### src/rtl/sync_fifo_wr_arb.sv
// sync_fifo_wr_arb: round-robin, packet-locked arbiter sharing one sync_fifo write port.
// Optional build macro SYNC_FIFO_WR_ARB_PRIO0_EN gives requester 0 strict priority when idle.
module sync_fifo_wr_arb #(
    parameter int DATA_WIDTH = 16,
    parameter int ID_WIDTH = 2,
    parameter int TIMEOUT = 255,
    localparam int NUM_REQ = 1 << ID_WIDTH
) (
    input  logic                          clk_i,
    input  logic                          resetn_i,
    input  logic [NUM_REQ-1:0]            req_valid_i,
    input  logic [NUM_REQ*DATA_WIDTH-1:0] req_data_i,
    input  logic [NUM_REQ-1:0]            req_last_i,
    output logic [NUM_REQ-1:0]            req_ready_o,
    output logic                          fifo_wr_en_o,
    output logic [DATA_WIDTH-1:0]         fifo_wdata_o,
    input  logic                          fifo_wfull_i,
    output logic [NUM_REQ-1:0]            grant_o,
    output logic                          busy_o,
    output logic                          err_timeout_o,
    output logic [ID_WIDTH-1:0]           err_id_o
);
    typedef enum logic {IDLE, LOCKED} state_t;
    state_t state, state_nxt;
    logic [ID_WIDTH-1:0] gnt_id, last_id, sel_id, idx;
    logic [15:0] idle_cnt;
    logic sel_vld, locked, xfer, idle, fire, done;
    assign locked = state == LOCKED;
    assign xfer = locked & req_valid_i[gnt_id] & ~fifo_wfull_i;
    assign idle = locked & ~req_valid_i[gnt_id] & ~fifo_wfull_i;
    assign fire = (TIMEOUT != 0) && idle && (idle_cnt == 16'(TIMEOUT - 1));
    assign done = (xfer & req_last_i[gnt_id]) | fire;
    // Pick the first valid requester after last_id, wrapping; optional strict priority for requester 0
    always_comb begin
        sel_id = '0;
        sel_vld = 1'b0;
        idx = '0;
        for (int i = NUM_REQ; i >= 1; i--) begin
            idx = last_id + ID_WIDTH'(i);
            if (req_valid_i[idx]) begin
                sel_id = idx;
                sel_vld = 1'b1;
            end
        end
`ifdef SYNC_FIFO_WR_ARB_PRIO0_EN
        if (req_valid_i[0]) begin
            sel_id = '0;
            sel_vld = 1'b1;
        end
`else
`endif
    end
    // Next state: lock on any request, release on last beat or timeout
    always_comb begin
        state_nxt = state;
        if (!locked) state_nxt = sel_vld ? LOCKED : IDLE;
        else if (done) state_nxt = IDLE;
    end
    // Write-port steering to the granted requester while locked
    always_comb begin
        grant_o = '0;
        req_ready_o = '0;
        fifo_wdata_o = '0;
        fifo_wr_en_o = xfer;
        busy_o = locked;
        if (locked) begin
            grant_o[gnt_id] = 1'b1;
            req_ready_o[gnt_id] = ~fifo_wfull_i;
            fifo_wdata_o = req_data_i[gnt_id*DATA_WIDTH +: DATA_WIDTH];
        end
    end
    // State, grant bookkeeping, saturating idle counter and timeout flags
    always_ff @(posedge clk_i or negedge resetn_i) begin
        if (!resetn_i) begin
            state <= IDLE;
            gnt_id <= '0;
            last_id <= '1;
            idle_cnt <= '0;
            err_timeout_o <= 1'b0;
            err_id_o <= '0;
        end else begin
            state <= state_nxt;
            err_timeout_o <= fire;
            if (!locked && sel_vld) gnt_id <= sel_id;
            if (done) last_id <= gnt_id;
            if (fire) err_id_o <= gnt_id;
            idle_cnt <= (!locked || xfer) ? '0 : (idle && idle_cnt != '1) ? idle_cnt + 16'd1 : idle_cnt;
        end
    end
endmodule

### config.mk
export PLATFORM = asap7
export DESIGN_NAME = sync_fifo_wr_arb
export DESIGN_NICKNAME = d
export VERILOG_FILES = /design/src/rtl/sync_fifo_wr_arb.sv
export SDC_FILE = /design/constraint.sdc
export NUM_CORES = 1
export LEC_CHECK = 0
export BUFFER_PORTS_ARGS = -buffer_cell BUFx2_ASAP7_75t_R
export CAP_MARGIN = 20
export CORE_ASPECT_RATIO = 1.75
export CORE_MARGIN = 0.5
export CORE_UTILIZATION = 55
export CORNER = TC
export DETAILED_ROUTE_END_ITERATION = 7
export HOLD_SLACK_MARGIN = 8.0
export PLACE_DENSITY_LB_ADDON = 0.2
export SKIP_LAST_GASP = 1
export SYNTH_ARGS = -nofsm -noshare
export SYNTH_HDL_FRONTEND = slang
export SYNTH_SLANG_ARGS = --single-unit
### constraint.sdc
# times in ps, capacitances in fF
create_clock -name clk_i -period 720 [get_ports clk_i]
set_input_delay 72 -clock clk_i [delete_from_list [all_inputs] [get_ports clk_i]]
set_output_delay 72 -clock clk_i [all_outputs]
set_load 10 [all_outputs]
* Word-level counts from Yosys, hierarchy flattened *
Index checks and enable logic that the tools add are counted.
W data, S select, Z words.

storage, ports and cells
  register bits = 24
  output and inout port bits = 29
  logic and storage cells = 65

operators by class
  add/sub/neg operators = 4
  $lt $le $gt $ge = 6
  equal/unequal tests = 2
  shift-type cells = 1
  muxes and demuxes = 30
  bitwise operators = 9
  reductions and logical operators = 7

operator list
  kind                     number
  $shiftx A64 B7 Y16       1
  $mux W16                 3
  $add A16 B1 Y16 const B  1
  $eq A16 B8 Y1 const B    1
  $ne A16 B16 Y1 const B   1
  $lt A2 B3 Y1 const B     5
  $mux W1                  14
  $bmux W1 S2              6
  $mux W2                  4
  $mux W4                  2
  $and A1 B1 Y1            5
  $add A2 B2 Y2 const B    2
  $and A4 B4 Y4            1
  $logic_and A1 B1 Y1      4
  $add A2 B1 Y2 const B    1
  $demux W1 S2             1
  $ge A2 B1 Y1 const B     1
  $not A1 Y1               2
  $reduce_bool A2 Y1       1
  $logic_not A1 Y1         1
  $logic_or A1 B1 Y1       1
  $or A1 B1 Y1             1

* Longest topological paths before layout *
  depth in word-level cells = 9
  depth in mapped cells = 8
  gate-level depth less buffers = 5

* Worst setup path after synthesis *
OpenSTA, ideal clock, no wires.

  path kind = register to output
  start point = register gnt_id[1]
  end point = output fifo_wdata_o[10]
  arrival time = 270.9 ps
  setup slack = 377.1 ps
  cell stages (with the launch flop) = 8
  path buffers = 4
  path through = DFFASRHQNx1 -> BUFx2 -> INVx1 -> BUFx3 -> BUFx2 -> BUFx2 -> AO21x1 -> OA211x2

on the way
  cells in the longest elaborated chain, start to end = 2

ends and longest elaborated chain
  element                 RTL line  source
  from (decl)             25        logic [ID_WIDTH-1:0] gnt_id, last_id, sel_id, idx;
  from (signal assigned)  84        if (!locked && sel_vld) gnt_id <= sel_id;
  $shiftx A64 B7 Y16      69        fifo_wdata_o = req_data_i[gnt_id*DATA_WIDTH +: DATA_WIDTH];
  $mux W16                66        if (locked) begin
  to (decl)               16        output logic [DATA_WIDTH-1:0] fifo_wdata_o,

No other way between the ends.

* Worst setup path in the final report *
  start point = register gnt_id[0]
  end point = output fifo_wr_en_o

on the way
  cells in the longest elaborated chain, start to end = 4

ends and longest elaborated chain
  element                        RTL line  source
  $bmux W1 S2                    29        assign xfer = locked & req_valid_i[gnt_id] & ~fifo_wfull_i;
  $mux W1 (implied by the code)  29
  $and A1 B1 Y1 (2 in a row)     29
  to (decl)                      15        output logic fifo_wr_en_o,

No other way between the ends. The select of a mux whose other input is x is not followed.

==> impl_metrics.py <==
metrics = {
    "drt": {
        "drc": 0,
        "dr_total_vias": 3061,
        "ant_nets": 0,
        "wirelength_um": 775,
        "via_per_inst": 6.36,
        "firstDrtPassIters": 2,
        "drt_iter0_markers": 86,
        "wl_per_cell_um": 1.61,
    },
    "final_layout": {
        "post-route-util_pct": 72.2,
        "final_common_cell": "BUFx2",
        "register_area_sq_um": 9.10,
        "nets": 481,
        "fin_cells": 481,
        "final_cell_mix": "BUFx2 (106), AND2x2 (45), AO21x1 (41)",
        "num_antenna_cells": 0,
        "multiInputGateArea_sq_um": 21.7,
        "drive_above_1_share_pct": 52.1,
        "area_delta_synth_final_pct": 28.3,
        "final_cell_area_sq_um": 43.6,
        "fill_cells": 373,
    },
    "pwr": {
        "total_power_uw": 364,
        "power.density_nw_per_um2": 8350,
        "p_leak_nw": 31.9,
        "peakVddDrop_v": 0.00485,
    },
    "logic_synthesis": {
        "synth_comb_area_leader": "compound AO/OA/AOI/OAI gates",
        "syn_avg_cell_area_sq_um": 0.115,
        "synth_top_area_share_pct": 26.8,
        "yosys_most_used_dff": "DFFASRHQNx1",
        "synth_fa_ha_area_share_pct": 0,
        "ys_top_cells_by_area": "DFFASRHQNx1 (27%), AND2x2 (12%), AO21x1 (11%), OA211x2 (7.9%), OR2x2 (4.9%)",
        "syn_area_sq_um": 34.0,
        "synth_seq_area_share_pct": 26.8,
        "ys_ff_latch": 24,
        "ys_types": 28,
        "synthArstFlopShare_pct": 100,
        "synth_compound_area_share_pct": 33.1,
        "synth-xor-area-share_pct": 0,
        "synthSimpleGateAreaFrac_pct": 30.8,
        "yosys_warnings": 1,
        "synth_top_area_cell": "DFFASRHQNx1",
        "synthCells": 295,
    },
    "sta": {
        "min_period_over_period_pct": 69.9,
        "clock_skew_ps": 4.87,
        "layout_min_cycle_time_ps": 503,
        "rsz0062_at_grt": "no",
        "slew_violations": 0,
        "hold_viol_final": 0,
        "worst_pin_slew_ps": 178,
        "fin_ws_ps": 217,
        "setup_violations": 0,
        "max_freq_mhz": 1990,
        "holdWs_ps": 29.3,
        "slew_headroom_pct": 44.4,
        "tns_ps": 0,
    },
    "setup_path": {
        "worstSetupPathType": "reg -> out",
        "critPathBufInv": 2,
        "worstPathRequired_ps": 648,
        "crit_slowest_cell": "DFFASRHQNx1",
        "critPathArrivalTime_ps": 431,
        "cp_max_fo": 27,
        "path_cells": "INVx1, AO211x2, AND3x1, BUFx2",
        "worstSetupEndpointType": "output pin",
        "max_stage_delay_ps": 135,
        "start_kind": "register",
        "path_delay_family": "buffers and inverters",
    },
    "floorplanning": {
        "dieArea_sq_um": 79.2,
        "die_h_um": 11.4,
        "ios": 104,
        "core_area_sq_um": 60.4,
        "start_util_pct": 56.3,
        "die_w_um": 6.94,
        "num_rows": 38,
    },
    "placed_design": {
        "dp_hpwl_um": 646,
        "dp.cells": 477,
        "postPlaceCellArea_sq_um": 43.2,
        "portBuffers": 103,
        "place_ws_ps": 238,
        "gp_congestion": 0.554,
    },
    "outcome": {
        "status": "completed",
    },
    "clock_tree": {
        "numCtsBuffers": 3,
        "post_cts_resized": 0,
        "postCtsHoldBufs": 0,
        "cts_tree": "built",
        "clock-sinks": 24,
        "cts_root_buf": "BUFx2",
        "clk_latency_ps": 50,
        "cts-htree-levels": 1,
        "postCtsSetupRepairBufs": 0,
        "path_clk_slew_ps": 39,
        "cts_buffer_depth": 2,
    },
    "min_path": {
        "hold_path_class": "in -> async",
    },
    "grt": {
        "grtUsageTotal_pct": 12.4,
        "grt-ovfl-total": 0,
        "grt_pass1_vias": 3066,
        "grt_pass1_wl_um": 1300,
        "grt_max_degree": 47,
    },
    "run": {
        "max-cap-violations": 0,
    },
}
-- path summary, 6_finish.rpt --
kind,startpoint,to,slack (ps),cells after the start
setup / recovery,gnt_id[0],fifo_wr_en_o,217,4
hold / removal,resetn_i,idle_cnt[9],29,1
setup reg to reg,gnt_id[0],idle_cnt[1],232,5
hold reg to reg,idle_cnt[15],idle_cnt[15],63,1
max in group asynchronous,resetn_i,last_id[1],633,1
min in group clk_i,idle_cnt[15],idle_cnt[15],63,1
-- report_power, final --
part           internal (mW)  switching, mW  leakage (nW)
clock                0.00898         0.0120         0.443
sequential            0.0367         0.0148          3.68
combinational          0.112          0.179          27.7
total                  0.158          0.206          31.9
-- cell usage after synthesis, types with 4 or more instances --
| library cell | instances |
|---|---|
| NOR2x1 | 9 |
| BUFx2 | 20 |
| OR3x1 | 13 |
| AO21x1 | 41 |
| OR2x2 | 19 |
| DFFASRHQNx1 | 24 |
| OA21x2 | 8 |
| OA211x2 | 23 |
| AOI21x1 | 8 |
| AND3x1 | 12 |
| OR4x1 | 6 |
| AOI211x1 | 4 |
| AND4x1 | 4 |
| INVx1 | 33 |
| AND2x2 | 45 |
| AO221x1 | 5 |
-- metal layers --
metal  up-vias  wire (um)  GRT usage [%]
M2        1567        215           20.6
M3         218        448           29.9
M6           0          0              0
M5           0         36           4.64
M4          51         75           4.38
M1        1225          -              -
M7           -          0              0
-- state kept, by name, summed over array words and instances (netlist names) --
| name | cells |
|---|---|
| busy_o | 1 |
| idle_cnt | 16 |
| gnt_id | 2 |
| err_timeout_o | 1 |
| last_id | 2 |
| err_id_o | 2 |
-- area by class of cell --
type	count	area share, %
inverter	33	3.31
tie	24	2.41
timing repair buffer	105	17.6
sequential	24	20.9
clock buffer	4	0.903
tap	76	5.08
multi-input combinational	215	49.8
-- cell families (layout without fill, tap and decap cells) --
family / Yosys count / count (layout)
and+or+nand+nor: 116 / 116
AOI/OAI and AO/OA: 99 / 99
buffers and inverters: 55 / 142
DFF: 24 / 24
other: 1 / 24
Note: power is estimated with default switching activity, not from simulation.
